===== src/rtl/cpu_pkg.sv =====
// -----------------------------------------------------------------------------
// cpu_pkg
// Shared CPU-core definitions used by the hazard/stall controller.
//   hazard_state_t : controller states (RUN, LOAD_STALL, MEM_WAIT)
//   REG_WORDS      : default number of architectural registers
//   reg_addr_t     : register-file address type sized from REG_WORDS
// -----------------------------------------------------------------------------
package cpu_pkg;

    localparam int REG_WORDS  = 32;
    localparam int REG_ADDR_W = $clog2(REG_WORDS);

    typedef logic [REG_ADDR_W-1:0] reg_addr_t;

    typedef enum logic [1:0] {
        RUN        = 2'd0,
        LOAD_STALL = 2'd1,
        MEM_WAIT   = 2'd2
    } hazard_state_t;

endpackage


===== src/rtl/hazard_stall_if.sv =====
// -----------------------------------------------------------------------------
// hazard_stall_if
// Bundle between the s2-s4 pipeline and the hazard/stall controller.
//   master : pipeline side (drives hazard sources, receives hold/clear enables)
//   slave  : controller side
// Signals: valid_s2, r1/r2_addr_s2, r1/r2_used_s2, ld_s3, rw_s3, waddr_s3,
//          mem_req_s4, mem_ready_s4, flush  (pipeline -> controller)
//          stall_fe, bubble_s3, stall_all, mem_err, stall_cnt (controller -> pipeline)
// -----------------------------------------------------------------------------
interface hazard_stall_if #(
    parameter int ADDR_LEFT = $clog2(cpu_pkg::REG_WORDS) - 1,
    parameter int CNT_BITS  = 16
);
    logic                 valid_s2;
    logic [ADDR_LEFT:0]   r1_addr_s2;
    logic [ADDR_LEFT:0]   r2_addr_s2;
    logic                 r1_used_s2;
    logic                 r2_used_s2;
    logic                 ld_s3;
    logic                 rw_s3;
    logic [ADDR_LEFT:0]   waddr_s3;
    logic                 mem_req_s4;
    logic                 mem_ready_s4;
    logic                 flush;
    logic                 stall_fe;
    logic                 bubble_s3;
    logic                 stall_all;
    logic                 mem_err;
    logic [CNT_BITS-1:0]  stall_cnt;

    modport master (
        output valid_s2, r1_addr_s2, r2_addr_s2, r1_used_s2, r2_used_s2,
               ld_s3, rw_s3, waddr_s3, mem_req_s4, mem_ready_s4, flush,
        input  stall_fe, bubble_s3, stall_all, mem_err, stall_cnt
    );

    modport slave (
        input  valid_s2, r1_addr_s2, r2_addr_s2, r1_used_s2, r2_used_s2,
               ld_s3, rw_s3, waddr_s3, mem_req_s4, mem_ready_s4, flush,
        output stall_fe, bubble_s3, stall_all, mem_err, stall_cnt
    );

endinterface


===== src/rtl/hazard_sat_cnt.sv =====
// -----------------------------------------------------------------------------
// hazard_sat_cnt
// Saturating up-counter with synchronous clear.
//   clk, rst_ : clock, asynchronous active-low reset
//   inc       : count up by one (holds at all-ones)
//   clr       : clear; clr together with inc loads 1
//   value     : current count
// -----------------------------------------------------------------------------
module hazard_sat_cnt #(
    parameter int WIDTH = 8
) (
    input  logic             clk,
    input  logic             rst_,
    input  logic             inc,
    input  logic             clr,
    output logic [WIDTH-1:0] value
);

    logic [WIDTH-1:0] value_reg;
    logic [WIDTH-1:0] value_next;

    always_comb begin
        value_next = value_reg;
        if (clr) begin
            // clear+inc restarts the count at the current cycle
            value_next = inc ? WIDTH'(1) : '0;
        end else if (inc && !(&value_reg)) begin
            value_next = value_reg + 1'b1;
        end
    end

    always_ff @(posedge clk or negedge rst_) begin
        if (!rst_) begin
            value_reg <= '0;
        end else begin
            value_reg <= value_next;
        end
    end

    assign value = value_reg;

endmodule


===== src/rtl/hazard_stall.sv =====
// -----------------------------------------------------------------------------
// hazard_stall
// Stall side of operand forwarding: detects load-use hazards between s2/s3
// and data-memory wait states in s4, and drives the pipeline hold/clear enables.
//   clk, rst_      : pipeline clock, asynchronous active-low reset
//   bus (slave)    : hazard sources in, stall_fe / bubble_s3 / stall_all /
//                    mem_err / stall_cnt out (see hazard_stall_if)
// Hold/bubble outputs are combinational from state and inputs so the pipeline
// freezes in the same cycle the hazard is seen.
// -----------------------------------------------------------------------------
module hazard_stall
    import cpu_pkg::*;
#(
    parameter int REG_WORDS    = cpu_pkg::REG_WORDS,
    parameter int ADDR_LEFT    = $clog2(REG_WORDS) - 1,
    parameter int LOAD_BUBBLES = 1,
    parameter int MEM_TIMEOUT  = 255,
    parameter int CNT_BITS     = 16
) (
    input  logic          clk,
    input  logic          rst_,
    hazard_stall_if.slave bus
);

    localparam int WAIT_W = $clog2(MEM_TIMEOUT + 1);

    hazard_state_t      state_reg, state_next;
    logic [1:0]         bub_cnt_reg, bub_cnt_next;
    logic               mem_err_reg;
    logic [WAIT_W-1:0]  wait_cnt;
    logic               wait_inc, wait_clr;
    logic [ADDR_LEFT:0] waddr;
    logic               lu, mw, waiting, timeout, hold_all;
    logic               stall_fe_c, bubble_c, stall_inc;

    assign waddr = bus.waddr_s3;

    assign lu = bus.valid_s2 & bus.ld_s3 & bus.rw_s3 & (waddr != '0) &
                ((bus.r1_used_s2 & (bus.r1_addr_s2 == waddr)) |
                 (bus.r2_used_s2 & (bus.r2_addr_s2 == waddr)));

    assign mw       = bus.mem_req_s4 & ~bus.mem_ready_s4;
    assign waiting  = (state_reg == MEM_WAIT);
    // Wait counter holds the number of wait cycles already spent, so this is
    // the MEM_TIMEOUT-th consecutive cycle of the same access.
    assign timeout  = waiting & mw & (wait_cnt == WAIT_W'(MEM_TIMEOUT - 1));
    assign hold_all = mw & ~timeout;

    always_comb begin
        state_next   = state_reg;
        bub_cnt_next = bub_cnt_reg;
        stall_fe_c   = 1'b0;
        bubble_c     = 1'b0;
        wait_inc     = 1'b0;
        wait_clr     = 1'b0;
        if (hold_all) begin
            // Whole pipeline frozen; pending bubbles are kept untouched.
            wait_inc = 1'b1;
            if (!waiting) begin
                wait_clr   = 1'b1;
                state_next = MEM_WAIT;
            end
        end else begin
            if (waiting) begin
                wait_clr = 1'b1;
            end
            // On leaving MEM_WAIT the release cycle behaves like the state
            // being returned to, so no resumed bubble is lost.
            if (bub_cnt_reg != 2'd0) begin
                if (bus.flush) begin
                    bub_cnt_next = 2'd0;
                    state_next   = RUN;
                end else begin
                    stall_fe_c   = 1'b1;
                    bubble_c     = 1'b1;
                    bub_cnt_next = bub_cnt_reg - 2'd1;
                    state_next   = (bub_cnt_reg == 2'd1) ? RUN : LOAD_STALL;
                end
            end else begin
                state_next = RUN;
                if (!bus.flush && lu) begin
                    stall_fe_c = 1'b1;
                    bubble_c   = 1'b1;
                    if (LOAD_BUBBLES > 1) begin
                        state_next   = LOAD_STALL;
                        bub_cnt_next = 2'(LOAD_BUBBLES - 1);
                    end
                end
            end
        end
    end

    always_ff @(posedge clk or negedge rst_) begin
        if (!rst_) begin
            state_reg   <= RUN;
            bub_cnt_reg <= 2'd0;
            mem_err_reg <= 1'b0;
        end else begin
            state_reg   <= state_next;
            bub_cnt_reg <= bub_cnt_next;
            if (timeout) begin
                mem_err_reg <= 1'b1;
            end
        end
    end

    hazard_sat_cnt #(.WIDTH(WAIT_W)) u_wait_cnt (
        .clk   (clk),
        .rst_  (rst_),
        .inc   (wait_inc),
        .clr   (wait_clr),
        .value (wait_cnt)
    );

    assign stall_inc = bus.stall_fe | bus.stall_all;

    hazard_sat_cnt #(.WIDTH(CNT_BITS)) u_stall_cnt (
        .clk   (clk),
        .rst_  (rst_),
        .inc   (stall_inc),
        .clr   (1'b0),
        .value (bus.stall_cnt)
    );

    // Enables are forced low for as long as reset is asserted.
    assign bus.stall_all = rst_ & hold_all;
    assign bus.stall_fe  = rst_ & stall_fe_c;
    assign bus.bubble_s3 = rst_ & bubble_c;
    assign bus.mem_err   = mem_err_reg;

endmodule


===== src/flat_wrapper.sv =====
// flat-port wrapper written by rule: the top's interface ports become plain ports
module hazard_stall_flat import cpu_pkg::*;
#(
    parameter int REG_WORDS    = cpu_pkg::REG_WORDS,
    parameter int ADDR_LEFT    = $clog2(REG_WORDS) - 1,
    parameter int LOAD_BUBBLES = 1,
    parameter int MEM_TIMEOUT  = 255,
    parameter int CNT_BITS     = 16
)
  (clk, rst_, bus_valid_s2, bus_r1_addr_s2, bus_r2_addr_s2, bus_r1_used_s2, bus_r2_used_s2, bus_ld_s3, bus_rw_s3, bus_waddr_s3, bus_mem_req_s4, bus_mem_ready_s4, bus_flush, bus_stall_fe, bus_bubble_s3, bus_stall_all, bus_mem_err, bus_stall_cnt);
  hazard_stall_if #(.ADDR_LEFT(ADDR_LEFT), .CNT_BITS(CNT_BITS)) bus_i ();
  input  logic clk;
  input  logic rst_;
  input wire logic [$bits(bus_i.valid_s2)-1:0] bus_valid_s2;
  input wire logic [$bits(bus_i.r1_addr_s2)-1:0] bus_r1_addr_s2;
  input wire logic [$bits(bus_i.r2_addr_s2)-1:0] bus_r2_addr_s2;
  input wire logic [$bits(bus_i.r1_used_s2)-1:0] bus_r1_used_s2;
  input wire logic [$bits(bus_i.r2_used_s2)-1:0] bus_r2_used_s2;
  input wire logic [$bits(bus_i.ld_s3)-1:0] bus_ld_s3;
  input wire logic [$bits(bus_i.rw_s3)-1:0] bus_rw_s3;
  input wire logic [$bits(bus_i.waddr_s3)-1:0] bus_waddr_s3;
  input wire logic [$bits(bus_i.mem_req_s4)-1:0] bus_mem_req_s4;
  input wire logic [$bits(bus_i.mem_ready_s4)-1:0] bus_mem_ready_s4;
  input wire logic [$bits(bus_i.flush)-1:0] bus_flush;
  output wire logic [$bits(bus_i.stall_fe)-1:0] bus_stall_fe;
  output wire logic [$bits(bus_i.bubble_s3)-1:0] bus_bubble_s3;
  output wire logic [$bits(bus_i.stall_all)-1:0] bus_stall_all;
  output wire logic [$bits(bus_i.mem_err)-1:0] bus_mem_err;
  output wire logic [$bits(bus_i.stall_cnt)-1:0] bus_stall_cnt;
  assign bus_i.valid_s2 = bus_valid_s2;
  assign bus_i.r1_addr_s2 = bus_r1_addr_s2;
  assign bus_i.r2_addr_s2 = bus_r2_addr_s2;
  assign bus_i.r1_used_s2 = bus_r1_used_s2;
  assign bus_i.r2_used_s2 = bus_r2_used_s2;
  assign bus_i.ld_s3 = bus_ld_s3;
  assign bus_i.rw_s3 = bus_rw_s3;
  assign bus_i.waddr_s3 = bus_waddr_s3;
  assign bus_i.mem_req_s4 = bus_mem_req_s4;
  assign bus_i.mem_ready_s4 = bus_mem_ready_s4;
  assign bus_i.flush = bus_flush;
  assign bus_stall_fe = bus_i.stall_fe;
  assign bus_bubble_s3 = bus_i.bubble_s3;
  assign bus_stall_all = bus_i.stall_all;
  assign bus_mem_err = bus_i.mem_err;
  assign bus_stall_cnt = bus_i.stall_cnt;
  hazard_stall #(.REG_WORDS(REG_WORDS), .ADDR_LEFT(ADDR_LEFT), .LOAD_BUBBLES(LOAD_BUBBLES), .MEM_TIMEOUT(MEM_TIMEOUT), .CNT_BITS(CNT_BITS)) u_core (.clk(clk), .rst_(rst_), .bus(bus_i));
endmodule

===== config.mk =====
export PLATFORM = asap7
export DESIGN_NAME = hazard_stall_flat
export DESIGN_NICKNAME = d
export VERILOG_FILES = /design/src/rtl/cpu_pkg.sv /design/src/rtl/hazard_stall_if.sv /design/src/rtl/hazard_sat_cnt.sv /design/src/rtl/hazard_stall.sv /design/src/flat_wrapper.sv
export SDC_FILE = /design/constraint.sdc
export NUM_CORES = 1
export LEC_CHECK = 0
export ABC_CLOCK_PERIOD_IN_PS = 700
export BUFFER_PORTS_ARGS = -buffer_cell BUFx2_ASAP7_75t_R
export CORE_MARGIN = 3
export CORE_UTILIZATION = 41
export CORNER = TC
export CTS_CLUSTER_DIAMETER = 40
export DETAILED_ROUTE_END_ITERATION = 12
export PLACE_DENSITY_LB_ADDON = 0.08
export SETUP_SLACK_MARGIN = 40.0
export SLEW_MARGIN = 15
export SYNTH_ARGS = -nofsm -noshare
export SYNTH_HDL_FRONTEND = slang
export SYNTH_SLANG_ARGS = --single-unit
export TNS_END_PERCENT = 1

===== constraint.sdc =====
# times in ps, capacitances in fF
create_clock -name clk -period 700 [get_ports clk]
set_input_delay 105 -clock clk [delete_from_list [all_inputs] [get_ports clk]]
set_output_delay 105 -clock clk [all_outputs]
set_load 3 [all_outputs]

Word-level counts from Yosys, hierarchy flattened
Cells that the tools add are included.
{"block": "op_classes", "n_addsub": 3, "mul": 0, "div": 0, "magnitude_cmp": 0, "eq_ne": 6, "n_shift": 0, "muxes": 17, "bitwise": 17, "reduce_logical": 12}
{"cell": "16-bit by 1-bit adder with 16-bit output (second input constant)", "n": 1}
{"cell": "8-bit two-way mux", "n": 2}
{"cell": "16-bit AND reduction", "n": 1}
{"cell": "1-bit bitwise AND", "n": 12}
{"cell": "5-bit == test", "n": 2}
{"cell": "1-bit two-way mux", "n": 10}
{"cell": "2-bit two-way mux", "n": 5}
{"cell": "8-bit by 1-bit adder with 8-bit output (second input constant)", "n": 1}
{"cell": "8-bit == test (second input constant)", "n": 1}
{"cell": "8-bit AND reduction", "n": 1}
{"cell": "5-bit nonzero test", "n": 1}
{"cell": "2-bit nonzero test", "n": 2}
{"cell": "1-bit logical AND", "n": 3}
{"cell": "1-bit logical NOT", "n": 3}
{"cell": "1-bit NOT", "n": 3}
{"cell": "2-bit by 1-bit == test with 1-bit output (second input constant)", "n": 1}
{"cell": "2-bit == test (second input constant)", "n": 1}
{"cell": "2-bit inequality test (second input constant)", "n": 1}
{"cell": "1-bit bitwise OR", "n": 2}
{"cell": "2-bit AND reduction", "n": 1}
{"cell": "2-bit by 1-bit subtractor with 2-bit output (second input constant)", "n": 1}
{"block": "totals", "regBits": 29, "latchBits": 0, "ram_bits": 0, "romBits": 0, "inputBits": 25, "output_inout_bits": 20, "word_cells": 60, "n_memories": 0}

Logic depth before layout (Yosys ltp)
Gate-level depths: netlist of the first run.
{"block": "logic_depth", "depth_word": 11, "depth_mapped": 9, "depth_no_buf": 8}

By module
Synthesis of the first run repeated with hierarchy kept, for this count alone.
{"block": "hier_totals", "hier_cells": 191, "hier_area_um2": 26.361}
{"module": "hazard_sat_cnt (u_core.u_stall_cnt)", "n_inst": 1, "cells_each": 95, "area_each_um2": 13.253, "seq_area_each_um2": 6.065}
{"module": "hazard_stall", "n_inst": 1, "cells_each": 50, "area_each_um2": 6.853, "seq_area_each_um2": 1.895}
{"module": "hazard_sat_cnt (u_core.u_wait_cnt)", "n_inst": 1, "cells_each": 46, "area_each_um2": 6.255, "seq_area_each_um2": 3.033}

Worst setup path before layout of the first run
No wires, ideal clock.
{"block": "synth_path", "kind": "input port to output port", "from": "in bus_r1_addr_s2[4]", "to": "out bus_stall_fe", "arrival_ps": 279.6, "t_required_ps": 595.0, "setup_slack_ps": 315.4, "cell_stages": 6, "path_buffers": 1, "cell_sequence": "XNOR2x2 AND4x1 AO32x1 AO21x1 AND4x1 BUFx2"}
{"block": "synth_between", "elab_chain_len": 9}
{"element": "start: declaration", "line_no": "flat_wrapper.sv:15", "text": "input wire logic [$bits(bus_i.r1_addr_s2)-1:0] bus_r1_addr_s2;"}
{"element": "5-bit == test", "line_no": "hazard_stall.sv:39", "text": "((bus.r1_used_s2 & (bus.r1_addr_s2 == waddr)) |"}
{"element": "1-bit bitwise AND", "line_no": "hazard_stall.sv:39"}
{"element": "1-bit bitwise OR", "line_no": "hazard_stall.sv:39"}
{"element": "1-bit bitwise AND", "line_no": "hazard_stall.sv:38", "text": "assign lu = bus.valid_s2 & bus.ld_s3 & bus.rw_s3 & (waddr != '0) &"}
{"element": "1-bit logical AND", "line_no": "hazard_stall.sv:81", "text": "if (!bus.flush && lu) begin"}
{"element": "1-bit two-way mux (3 in series)"}
{"element": "1-bit bitwise AND"}
{"element": "end: declaration", "line_no": "flat_wrapper.sv:25", "text": "output wire logic [$bits(bus_i.stall_fe)-1:0] bus_stall_fe;"}
Every way passes these cells.

Worst setup path in the final report of the first run
{"block": "layout_path", "from": "reg u_core.u_wait_cnt.value_reg[0] (netlist: u_core.u_wait_cnt.value[0])", "to": "out bus_stall_all"}
{"block": "layout_between", "elab_chain_len": 5}
{"element": "start: declaration", "line_no": "hazard_sat_cnt.sv:19", "text": "logic [WIDTH-1:0] value_reg;"}
{"element": "start signal: assignment", "line_no": "hazard_sat_cnt.sv:36", "text": "value_reg <= value_next;"}
{"element": "8-bit == test", "line_no": "hazard_stall.sv:46", "text": "assign timeout = waiting & mw & (wait_cnt == WAIT_W'(MEM_TIMEOUT - 1));"}
{"element": "1-bit bitwise AND", "line_no": "hazard_stall.sv:46"}
{"element": "1-bit NOT", "line_no": "hazard_stall.sv:47", "text": "assign hold_all = mw & ~timeout;"}
{"element": "1-bit bitwise AND", "line_no": "hazard_stall.sv:47"}
{"element": "1-bit bitwise AND", "line_no": "hazard_stall.sv:126", "text": "assign bus.stall_all = rst_ & hold_all;"}
{"element": "end: declaration", "line_no": "flat_wrapper.sv:27", "text": "output wire logic [$bits(bus_i.stall_all)-1:0] bus_stall_all;"}
Every way passes these cells.

==> summary by stage, run 1 <==
Timing
The maximum clock skew at final layout is between 4 and 5 ps. The routed design could run at a clock period as short as roughly 430 ps. Once routing completed, OpenROAD measured the worst setup slack at approximately 270 ps.

The final hold violation count came to 0. The final critical path takes up between 60% and 70% of the cycle. Headroom to the max-slew limit came out at a little over half. The sum of negative setup slack is 0 ps. At the pin with the least slew margin, the transition time is between 100 and 150 ps. The number of failing setup endpoints in the final timing report is 0. Based on the critical path, the design can be clocked at up to roughly 2.3 GHz. Setup repair after global routing left no endpoint under its margin. The max-slew violation count is 0.

Critical path
For the worst setup path, the data arrival time is between 300 and 400 ps. The worst setup path is of the reg2out kind. The endpoint type of the worst setup path is an output port. For the worst setup path, the data required time is slightly below 600 ps. STA classifies the critical path startpoint as a flip-flop. The maximum net fanout on the critical path is 7.

The register-to-register path setup slack is about 300 ps.

Power and ir drop
The part of the power in registers is about two fifths. For this design the ratio of total power to cell area is 4234 nW/um2. Summed over all cells, the static leakage comes to roughly 0.023 uW. The share of total power dissipated in the clock network is ~30%. The part of the power in combinational logic is between 30% and 40%.

In this run the power spent charging and discharging nets is ~47 uW. Net switching is between 30% and 40% of the power. The internal power component is about 88 uW. The highest ir drop seen on vdd is ~0.00096 V.

Logic synthesis
In the synthesized netlist, the number of instances is around 180. By area the synthesized netlist is led by DFFASRHQNx1_ASAP7_75t_R, XNOR2x2_ASAP7_75t_R, INVx1_ASAP7_75t_R, AO21x1_ASAP7_75t_R, XNOR2x1_ASAP7_75t_R. The cell area that synthesis handed to floorplanning was about 25 um2. The area share of the largest cell type after synthesis is between 40% and 50%. The count of distinct cell types in the synthesized netlist is 28.

Summing the sequential cell areas from Yosys gives a little over two fifths of the chip area. The number of storage elements in the synthesis netlist is 29. For this run, the number of Yosys warnings is 1. The flip-flop cell with the highest count after synthesis is DFFASRHQNx1_ASAP7_75t_R. The commonest cells after synthesis are INVx1_ASAP7_75t_R, DFFASRHQNx1_ASAP7_75t_R, XNOR2x2_ASAP7_75t_R, AO21x1_ASAP7_75t_R. For this run, asynchronously set or reset flops after synthesis account for between 90% and 100%. The biggest area contributor in the post-synthesis netlist is DFFASRHQNx1_ASAP7_75t_R. The post-synthesis average cell area is approximately 0.14 um2. The cell with the most instances after synthesis is INVx1_ASAP7_75t_R.

CTS
CTS placed an instance of BUFx2_ASAP7_75t_R at the clock tree root. The number of buffers added to fix hold violations after cts is 0. The tree built by TritonCTS fans out to 29 sinks. The clock-pin slew on the worst setup and hold paths is 28 ps. The clock buffer count from CTS is 5. The number of gates resized after CTS was 0. The later pin in the worst-skew pair is clocked with a latency of 51 ps.

The CTS tree is built. Buffers added to address setup during post-CTS repair amount to 0. The maximum level of the CTS H-tree is 2. The clock passes through at most 2 buffers.

GRT
The maximum number of pins on one net before global-route repair is 34. The first-pass GRT wire length is between 800 and 900 um. The all-layer global routing usage is 3.411%. The total grt overflow is 0.

The number of global-route vias before repair is between 1.5k and 2k.

Floorplanning
Row generation in the floorplan step produced 28 rows. The horizontal extent of the die is approximately 14 um. The region available for standard cell placement spans 58.79 um2. The die height is 13.84 um.

Once the floorplan was initialized, standard cells occupied between 40% and 50% of the core. The die covers approximately 190 um2. Pin placement for this block handled 45 I/O pins.

Place
The half-perimeter wire length of the detailed placement result is 433.9 um. The count of buffers added on input and output ports is 44. Before CTS, the worst setup slack after placement is between 300 and 400 ps.

The placement-stage cell area is just over 30 um2. The routability congestion estimate is about 0.54.

Final layout
The area growth from synthesis to layout is 26.19%. The number of filler instances in the final layout is 336. The share of final-layout standard cells stronger than drive strength 1 is between 30% and 40%. For this run, the share of the core covered by cells in the final layout is between 50% and 60%.

The repair_antennas step left the layout with diodes totalling 0. For this run, the post-layout net count is 277. The number of flip-flops under the largest register name is 16. Once layout is done, the placed cells without fillers occupy 31.83 um2.

Drt
The via density per instance is around 5.6. After detailed routing, the number of remaining DRC violations is 0. Once detail routing completed, the nets flagged for antenna violations numbered 0. After detailed routing, the average wire length per cell comes to roughly 1.7 um.

The wire length reported by the detailed router is about 530 um. The detailed-routing iteration count for the pre-antenna-repair pass is 2. In this run, the number of DRC markers left after iteration 0 of detailed routing was 42. The routed layout has 1735 vias.

Min path
The min-delay analysis places its worst path in the category reg2reg.

Outcome
The flow ran to the end, and the final reports show no timing, DRC or antenna violations.

Run
Across the run, the number of max-cap violations was 0.
-- power by group through the flow --
stage / sequential [uW] / clock, uW / combinational (uW)
after floorplan: 54.2 / 0 / 30.1
after global placement: 55.4 / 0 / 41.1
after detailed placement: 55.4 / 0 / 41.4
after CTS: 54.4 / 40.4 / 41.4
after global routing: 55.2 / 42.3 / 43.5
final: 54.4 / 39.7 / 40.7
-- logic make-up after synthesis --
group | Yosys count | synth area share (%)
and+or+nand+nor | 60 | 22.60
buffers and inverters | 35 | 6.936
AOI/OAI and AO/OA | 30 | 12.37
DFF | 29 | 43.58
xor gates and xnor gates | 22 | 14.34
other | 1 | 0.1734
-- critical path, stage by stage (launching register included) --
cell and delay (ps):
DFFASRHQNx1_ASAP7_75t_R 84, INVx1_ASAP7_75t_R 23, OR5x1_ASAP7_75t_R 59, OAI21x1_ASAP7_75t_R 34
INVx2_ASAP7_75t_R 23, AND2x2_ASAP7_75t_R 25, BUFx2_ASAP7_75t_R 24
-- worst paths after layout --
check | to | depth (start not counted) | from
max in group asynchronous | u_core.u_wait_cnt.value[3]$_DFFE_PN0P_ | 1 | rst_
min reg2reg | u_core.bus.mem_err$_DFFE_PN0P_ | 1 | u_core.bus.mem_err$_DFFE_PN0P_
max reg2reg | u_core.u_stall_cnt.value[7]$_DFFE_PN0P_ | 7 | u_core.u_stall_cnt.value[1]$_DFFE_PN0P_
min in group asynchronous | u_core.u_stall_cnt.value[9]$_DFFE_PN0P_ | 1 | rst_
min | u_core.bus.mem_err$_DFFE_PN0P_ | 1 | u_core.bus.mem_err$_DFFE_PN0P_
max | bus_stall_all | 6 | u_core.u_wait_cnt.value[0]$_DFFE_PN0P_
-- metrics by stage --
step                      hold WS, ps  cells  power, uW
after floorplan                 53.68    205      84.27
after detailed placement        56.61    301      96.82
after global routing            57.90    309      141.1
after global placement          55.66    301      96.55
after CTS                       55.19    309      136.1
final                           55.38    309      134.8
-- layer usage --
metal  GRT usage [%]  up-vias  routed length (um)
M1                 -      703                   -
M2             7.037      931                 211
M3             5.197       85                 204
M4             4.041       16                 105
M5            0.7879        0                  10
M6                 0        0                   0
M7                 0        -                   0
-- final cells by class --
class | instances | area [um2] | area share, %
Sequential cell | 29 | 10.99 | 34.54
Tap cell | 56 | 1.633 | 5.131
Multi-Input combinational cell | 112 | 12.44 | 39.07
Timing Repair Buffer | 44 | 3.208 | 10.08
Inverter | 31 | 1.371 | 4.306
Clock buffer | 8 | 0.9185 | 2.886
Tie cell | 29 | 1.268 | 3.985
-- cells in the final DEF (no fill, tap or decap), types with 3 or more instances in the layout --
master	n
AO21x1_ASAP7_75t_R	14
XNOR2x2_ASAP7_75t_R	16
OA21x2_ASAP7_75t_R	4
INVx1_ASAP7_75t_R	30
OR5x1_ASAP7_75t_R	5
NOR2x1_ASAP7_75t_R	9
NAND2x1_ASAP7_75t_R	6
AND2x2_ASAP7_75t_R	9
OR3x2_ASAP7_75t_R	3
DFFASRHQNx1_ASAP7_75t_R	29
OR4x1_ASAP7_75t_R	7
OR3x1_ASAP7_75t_R	7
OR2x2_ASAP7_75t_R	4
AND3x1_ASAP7_75t_R	3
OAI21x1_ASAP7_75t_R	4
BUFx2_ASAP7_75t_R	49
TIEHIx1_ASAP7_75t_R	29
XNOR2x1_ASAP7_75t_R	6
AND4x1_ASAP7_75t_R	5
Note: power is estimated with default switching activity, not from simulation.
==> run 2: changes to the inputs <==
--- a/config.mk
+++ b/config.mk
@@ -5,7 +5,7 @@
 export SDC_FILE = /design/constraint.sdc
 export NUM_CORES = 1
 export LEC_CHECK = 0
-export ABC_CLOCK_PERIOD_IN_PS = 700
+export ABC_CLOCK_PERIOD_IN_PS = 440
 export BUFFER_PORTS_ARGS = -buffer_cell BUFx2_ASAP7_75t_R
 export CORE_MARGIN = 3
 export CORE_UTILIZATION = 41
==> constraint.sdc (replaced) <==
# times in ps, capacitances in fF
create_clock -name clk -period 440 [get_ports clk]
set_input_delay 66 -clock clk [delete_from_list [all_inputs] [get_ports clk]]
set_output_delay 66 -clock clk [all_outputs]
set_load 3 [all_outputs]
==> run 2 against run 1 <==
  * Clock power increased by 17%
  * Flip-flop and latch count unchanged
  * Die area unchanged
  * Register-to-register slack got worse by 250 ps
  * Sequential share of layout area fell by 0.24 points
  * Routed wire length up 1.7%
  * Total power is 54% higher
  * Critical path depth unchanged
  * Non-clock buffer count rose by 6
  * Critical path type unchanged
  * Largest power group unchanged
  * First-iteration DRC count up 140%
  * Largest cell class unchanged
==> summary by stage, run 2 (synthesis results as in run 1) <==
Timing
The final hold violation count was 0 (unchanged). The max-slew violation count is 0 (unchanged). Timing would allow up to approximately 2.6 GHz. The pin slew with the least headroom to its limit is 84.12 ps (-65.78 ps). The maximum clock skew at final layout came to 4.750 ps (+0.04760 ps). The worst slew slack as a fraction of its limit was 73.71% (+21 points).

Setup repair after global routing could not meet its margin everywhere. The final critical path takes up approximately nine tenths of the cycle. The number of failing setup endpoints in the final timing report is 0 (unchanged).

The minimum clock period is between 300 and 400 ps. The sum of negative setup slack was 0 ps (unchanged).

Drt
The detailed-routing iteration count for the pre-antenna-repair pass is 2 (unchanged). The number of routed nets with antenna violations is 0 (unchanged). The wire length reported by the detailed router is 541 um (+1.7%).

The detailed router's first-iteration violation count came to 101 (+140%). The via density per instance is 5.659 (+0.79%). The M4 wirelength from detailed routing was 115 um (+9.5%). The routed length per instance is 1.723 um (about the same). The total DRC errors in the routed layout is 0 (unchanged). The via count is 1777 (+2.4%). The total M3 wirelength after detailed routing is 202 um (-0.98%). The M2 routed wirelength after detailed routing is 213 um (+0.95%).

Critical path
The endpoint type of the worst setup path is an output port. Walking the worst path, the cells encountered are OR2x2 > OR5x1 > OAI21x1 > INVx2 > AND2x2 > BUFx2. The register-to-register path setup slack came to 52 ps (-250 ps). The slowest stage of the critical path belongs to the cell DFFASRHQNx1_ASAP7_75t_R. The critical path is of the reg2out type.

The endpoint required time on the critical path is 374 ps (-221 ps). The data arrival at the endpoint of the critical path is 323 ps (about the same). The largest stage delay on the critical path is 76 ps (-8 ps).

The count of buffer and inverter cells on the critical path is 2 (-1). The maximum net fanout on the critical path came to 6 (-1). Broken down by cell family, the worst path's largest delay share belongs to simple AND/OR/NAND/NOR gates. STA classifies the critical path startpoint as a flip-flop.

CTS
The clock buffer count from CTS came to 5 (unchanged). The setup fix buffers added after clock tree synthesis is 0 (unchanged). The maximum level of the CTS H-tree is 2 (unchanged).

The CTS tree is built. The clock network latency to the later pin of the worst-skew pair was 50 ps (about the same). The number of resized instances in the post-cts repair step is 0 (unchanged). The maximum clock path buffer count is 2 (unchanged). The number of buffers added to fix hold violations after cts came to 0 (unchanged).

The clock root buffer is BUFx2_ASAP7_75t_R. The clock-pin slew on the worst setup and hold paths is 27 ps (about the same). The number of sinks handled by clock tree synthesis was 29 (unchanged).

Place
The total of buffers placed on input and output ports is 44 (unchanged). The half-perimeter wire length of the detailed placement result is 451.1 um (+4.0%). The routability congestion estimate is 0.5365 (-0.89%). The number of cells in the design after placement is 303 (+0.66%).

Final layout
The post-layout instance count excluding filler cells came to 314 (+1.6%). The footprint of the flip-flops and latches is 10.99 um2 (unchanged). Leaving out fill and tap cells, the most frequent cell in the layout is BUFx2_ASAP7_75t_R.

The footprint of the multi-input gates is 12.44 um2 (unchanged). The number of flip-flops under the largest register name was 16 (unchanged). The net count reported at finish is 283 (+2.2%). The number of filler instances in the final layout is 348 (+3.6%). The area growth from synthesis to layout is 27.05%. The count of inserted antenna diode cells is 0 (unchanged).

In the layout the commonest cells are BUFx2_ASAP7_75t_R, INVx1_ASAP7_75t_R, DFFASRHQNx1_ASAP7_75t_R, TIEHIx1_ASAP7_75t_R, XNOR2x2_ASAP7_75t_R. The share of final-layout standard cells stronger than drive strength 1 is 36.82% (+1.2 points).

GRT
The number of global-route vias before repair is 1630 (+1.1%). The M4 capacity usage during global routing is 4.163% (+0.12 points). The highest-utilization routing layer at the global route stage is M2. The M3 track demand over resource is 5.135% (-0.062 points). The all-layer global routing usage was 3.443% (+0.031 points). The total grt overflow came to 0 (unchanged). The first-pass GRT wire length was 837 um (+0.72%). The maximum number of pins on one net before global-route repair was 20 (-41%).

The M2 track utilization from global routing is 7.194% (+0.16 points).

Power and ir drop
The power per cell area is 6471 nW/um2 (+53%). The highest ir drop seen on vdd was 0.001396 V (+46%). The leakage power figure is 0.02268 uW (+0.67%).

Outcome
The run finished with clean final reports.

Floorplanning
The floorplan die area is 191.6 um2 (unchanged). The number of standard-cell rows in the floorplan is 28 (unchanged). The I/O pin total is 45 (unchanged). The core box area is 58.79 um2 (unchanged). The horizontal extent of the die came to 13.84 um (unchanged). The die height is 13.84 um (unchanged). The initial cell density of the core is 42.91% (unchanged).

Run
The count of max-cap constraint violations is 0 (unchanged).

Min path
The path class of the tightest hold or removal check is in2async.
==> run 2: cell types whose count changed in the layout (fill, tap and decap cells not counted) <==
cell,delta
BUFx8_ASAP7_75t_R,-1
BUFx3_ASAP7_75t_R,+6
BUFx2_ASAP7_75t_R,+1
BUFx10_ASAP7_75t_R,-1
==> run 2: worst paths after layout <==
check                                                         from                                       end  depth (start not counted)
max in group asynchronous                                     rst_   u_core.u_stall_cnt.value[6]$_DFFE_PN0P_                          2
min reg2reg                         u_core.bus.mem_err$_DFFE_PN0P_            u_core.bus.mem_err$_DFFE_PN0P_                          1
max                         u_core.u_wait_cnt.value[2]$_DFFE_PN0P_                             bus_stall_all                          6
min in group clk                                         bus_flush           u_core.state_reg[0]$_DFFE_PN0P_                          3
max reg2reg                u_core.u_stall_cnt.value[1]$_DFFE_PN0P_  u_core.u_stall_cnt.value[11]$_DFFE_PN0P_                          7
min                                                           rst_   u_core.u_stall_cnt.value[8]$_DFFE_PN0P_                          1
==> run 2: area by class of cell <==
class	instances	area share, %
Multi-Input combinational cell	112	38.81
Inverter	31	4.277
Tie cell	29	3.958
Tap cell	56	5.096
Sequential cell	29	34.30
Timing Repair Buffer	50	11.65
Clock buffer	7	1.911
==> run 2: per-stage QoR <==
stage          area [um2]  hold WS (ps)  worst slack [ps]  utilization [%]  total power, uW
2_1_floorplan       26.45         44.84             62.48                -            134.1
3_3_place_gp        31.08         56.04             53.01            52.88            155.1
3_5_place_dp        31.08         55.79             50.69            52.88            155.7
4_1_cts             31.70         21.02             46.38            53.92            201.3
5_1_grt             32.05         20.20             36.92            54.51            216.8
6_report            32.05         21.54             51.28            54.51            207.4
==> run 2: worst register-to-register path, delay by kind of cell, from the launching register on <==
family           cells  stage delay (ps)
XOR/XNOR             1               23
AND/OR/NAND/NOR      5              244
flip-flops           1               74
AO/OA/AOI/OAI        1               31
==> run 2: power by group <==
group	internal, uW	switching (uW)
Combinational	38.8	37.8
Clock	21.3	25.1
Sequential	71.8	12.7
==> run 2: per-layer routing <==
layer	share of wire, %	vias up
M7	0	-
M6	0	0
M4	21	14
M3	37	88
M1	-	714
M2	39	961
M5	1.8	0
==> run 3: changes to the inputs <==
--- a/config.mk
+++ b/config.mk
@@ -7,12 +7,14 @@
 export LEC_CHECK = 0
 export ABC_CLOCK_PERIOD_IN_PS = 440
 export BUFFER_PORTS_ARGS = -buffer_cell BUFx2_ASAP7_75t_R
+export CORE_ASPECT_RATIO = 1.25
 export CORE_MARGIN = 3
 export CORE_UTILIZATION = 41
 export CORNER = TC
 export CTS_CLUSTER_DIAMETER = 40
 export DETAILED_ROUTE_END_ITERATION = 12
 export PLACE_DENSITY_LB_ADDON = 0.08
+export REMOVE_ABC_BUFFERS = 1
 export SETUP_SLACK_MARGIN = 40.0
 export SLEW_MARGIN = 15
 export SYNTH_ARGS = -nofsm -noshare
==> run 3 against run 2 <==
  * Die area grew 0.31%
  * Routed wire length shrank 2.4%
  * Via count shrank 1.4%
  * Clock-buffer cell count is the same
==> summary by stage, run 3 (synthesis results as in run 1) <==
Drt
The detailed router's first-iteration violation count is 61 (-40%). The M2 routed wirelength after detailed routing was 167 um (-22%). The number of routed nets with antenna violations came to 0 (unchanged). The via count is 1752 (-1.4%). The via density per instance was 5.509 (-2.6%). The M4 wirelength from detailed routing is 106 um (-7.8%). The total M3 wirelength after detailed routing is 229 um (+13%). The total DRC errors in the routed layout is 0 (unchanged). The routed length per instance is 1.660 um (-3.6%). The detailed-routing iteration count for the pre-antenna-repair pass is 3 (+1).

The wire length reported by the detailed router is 528 um (-2.4%).

CTS
The clock buffer count from CTS is 5 (unchanged). The clock root buffer is BUFx2_ASAP7_75t_R. The number of buffers added to fix hold violations after cts was 0 (unchanged). The clock-pin slew on the worst setup and hold paths is 31 ps (+4 ps). The number of resized instances in the post-cts repair step is 0 (unchanged). The CTS tree is built.

The clock network latency to the later pin of the worst-skew pair is 51 ps (about the same). The maximum level of the CTS H-tree came to 2 (unchanged). The maximum clock path buffer count was 2 (unchanged).

The number of sinks handled by clock tree synthesis is 29 (unchanged).

Critical path
The terminus of the critical flop-to-flop path is u_core.u_stall_cnt.value[11]$_DFFE_PN0P_. The critical path ends at u_core.u_stall_cnt.value[11]$_DFFE_PN0P_. The critical path is of the reg2reg type. STA classifies the critical path startpoint as a flip-flop.

The length in cells of the worst reg-to-reg path is 7 (unchanged). The critical path starts at u_core.u_stall_cnt.value[0]$_DFFE_PN0P_. The worst setup path is captured at a flip-flop.

The endpoint required time on the critical path is 475 ps (+101 ps). The worst flop-to-flop path startpoint is u_core.u_stall_cnt.value[0]$_DFFE_PN0P_. The maximum net fanout on the critical path was 15 (+9). The register-to-register path setup slack came to 49 ps (-3 ps). The data arrival at the endpoint of the critical path is 426 ps (+104 ps).

Run
The count of max-cap constraint violations is 0 (unchanged).

Final layout
The area growth from synthesis to layout was 27.00% (about the same). The number of flip-flops under the largest register name is 16 (unchanged). The count of inserted antenna diode cells is 0 (unchanged). The share of final-layout standard cells stronger than drive strength 1 came to 36.33% (-0.49 points). The number of filler instances in the final layout is 348 (unchanged). The design area is 32.03 um2 (about the same). The net count reported at finish is 280 (-1.1%). Leaving out fill and tap cells, the most frequent cell in the layout is BUFx2_ASAP7_75t_R. In the layout the commonest cells are BUFx2_ASAP7_75t_R, INVx1_ASAP7_75t_R, DFFASRHQNx1_ASAP7_75t_R, TIEHIx1_ASAP7_75t_R, XNOR2x2_ASAP7_75t_R.

Place
The routability congestion estimate is 0.5330 (-0.65%). The total of buffers placed on input and output ports came to 44 (unchanged). The placement-stage cell area is 31.17 um2 (+0.28%). The half-perimeter wire length of the detailed placement result is 440.8 um (-2.3%).

GRT
The all-layer global routing usage is 3.441% (about the same). The maximum number of pins on one net before global-route repair is 24 (+20%). The number of global-route vias before repair is 1682 (+3.2%). The total grt overflow is 0 (unchanged). The first-pass GRT wire length is 818 um (-2.3%).

Timing
The pin slew with the least headroom to its limit is 101.0 ps (+16.84 ps). The worst slew slack as a fraction of its limit is 68.45% (-5.3 points). The number of failing setup endpoints in the final timing report is 0 (unchanged). Setup repair after global routing could not meet its margin everywhere. The max-slew violation count was 0 (unchanged). The sum of negative setup slack came to 0 ps (unchanged). The timing-limited maximum frequency is 2.556 GHz (-0.65%). The final hold violation count is 0 (unchanged). The fraction of the cycle the final worst path needs is 88.93% (+0.58 points). The maximum clock skew at final layout is 5.566 ps (+0.8164 ps).

The minimum clock period was 391.3 ps (+2.557 ps).

Floorplanning
The die height came to 14.77 um (+6.7%). The number of standard-cell rows in the floorplan came to 31 (+11%). The horizontal extent of the die is 13.02 um (-6.0%). The initial cell density of the core is 43.26% (+0.35 points).

The core box area is 58.31 um2 (-0.82%). The floorplan die area is 192.2 um2 (+0.31%). The I/O pin total is 45 (unchanged).

Power and ir drop
The leakage power figure came to 0.02245 uW (-1.0%). The highest ir drop seen on vdd was 0.002101 V (+51%). The power per cell area came to 6404 nW/um2 (-1.0%). The power after layout is 205.1 uW (-1.1%).

Min path
The tightest min-delay check is of the in2async type.

Outcome
The flow ran to the end, and the final reports show no timing, DRC or antenna violations.
-- run 3: cell types whose count changed in the layout (fill, tap and decap cells not counted) --
cell,change
BUFx3_ASAP7_75t_R,-3
INVx3_ASAP7_75t_R,+1
-- run 3: layout make-up --
type / instances / area, um2 / share of cell area (%)
clock inverter: 1 / 0.07290 / 0.2276
tap: 62 / 1.808 / 5.644
sequential: 29 / 10.99 / 34.32
timing repair buffer: 47 / 3.470 / 10.83
tie: 29 / 1.268 / 3.960
multi-input combinational: 112 / 12.44 / 38.83
clock buffer: 7 / 0.6124 / 1.912
inverter: 31 / 1.371 / 4.279
-- run 3: worst min path at each step --
stage,from,to,slack [ps],depth (start not counted)
global placement,u_core.bus.mem_err$_DFFE_PN0P_,u_core.bus.mem_err$_DFFE_PN0P_,57,1
detailed placement,u_core.bus.mem_err$_DFFE_PN0P_,u_core.bus.mem_err$_DFFE_PN0P_,56,1
finish,rst_,u_core.u_stall_cnt.value[6]$_DFFE_PN0P_,22,1
global route,rst_,u_core.u_stall_cnt.value[6]$_DFFE_PN0P_,21,1
CTS,rst_,u_core.u_stall_cnt.value[6]$_DFFE_PN0P_,23,1
floorplan,rst_,u_core.bub_cnt_reg[0]$_DFFE_PN0P_,45,0
-- run 3: worst max-delay path, cell delays in order, from the launching register on --
cell and delay [ps]:
DFFASRHQNx1_ASAP7_75t_R 77, OR4x1_ASAP7_75t_R 54, OR5x1_ASAP7_75t_R 72, OR3x1_ASAP7_75t_R 46, OA21x2_ASAP7_75t_R 31, NAND2x2_ASAP7_75t_R 32, OR5x1_ASAP7_75t_R 37, XNOR2x2_ASAP7_75t_R 23
-- run 3: timing repair --
item,in CTS,in global routing
endpoints found under the hold margin,0,0
setup buffers,0,2
setup endpoints to repair,0,10
-- run 3: report_power, final --
group          internal, uW  switching [uW]  total (uW)
registers              71.7            13.7        85.4
clock network          22.2            27.6        49.8
logic                  34.8            35.0        69.9
-- run 3: routing by layer --
| layer | global-route usage [%] | vias to the layer above | share of wire, % |
|---|---|---|---|
| M7 | 0 | - | 0 |
| M6 | 0 | 0 | 0 |
| M5 | 1.274 | 0 | 4.7 |
| M4 | 4.017 | 23 | 20 |
| M3 | 6.321 | 94 | 43 |
| M2 | 5.515 | 927 | 32 |
| M1 | - | 708 | - |
-- run 3: metrics by stage --
stage	hold slack (ps)	util (%)	std cells	setup WS [ps]
floorplan	44.84	-	201	65.27
global placement	56.60	53.46	308	52.78
global route	21.08	54.94	318	37.57
finish	22.34	54.94	318	48.72
detailed placement	56.11	53.46	308	48.18
CTS	23.30	54.64	316	43.64
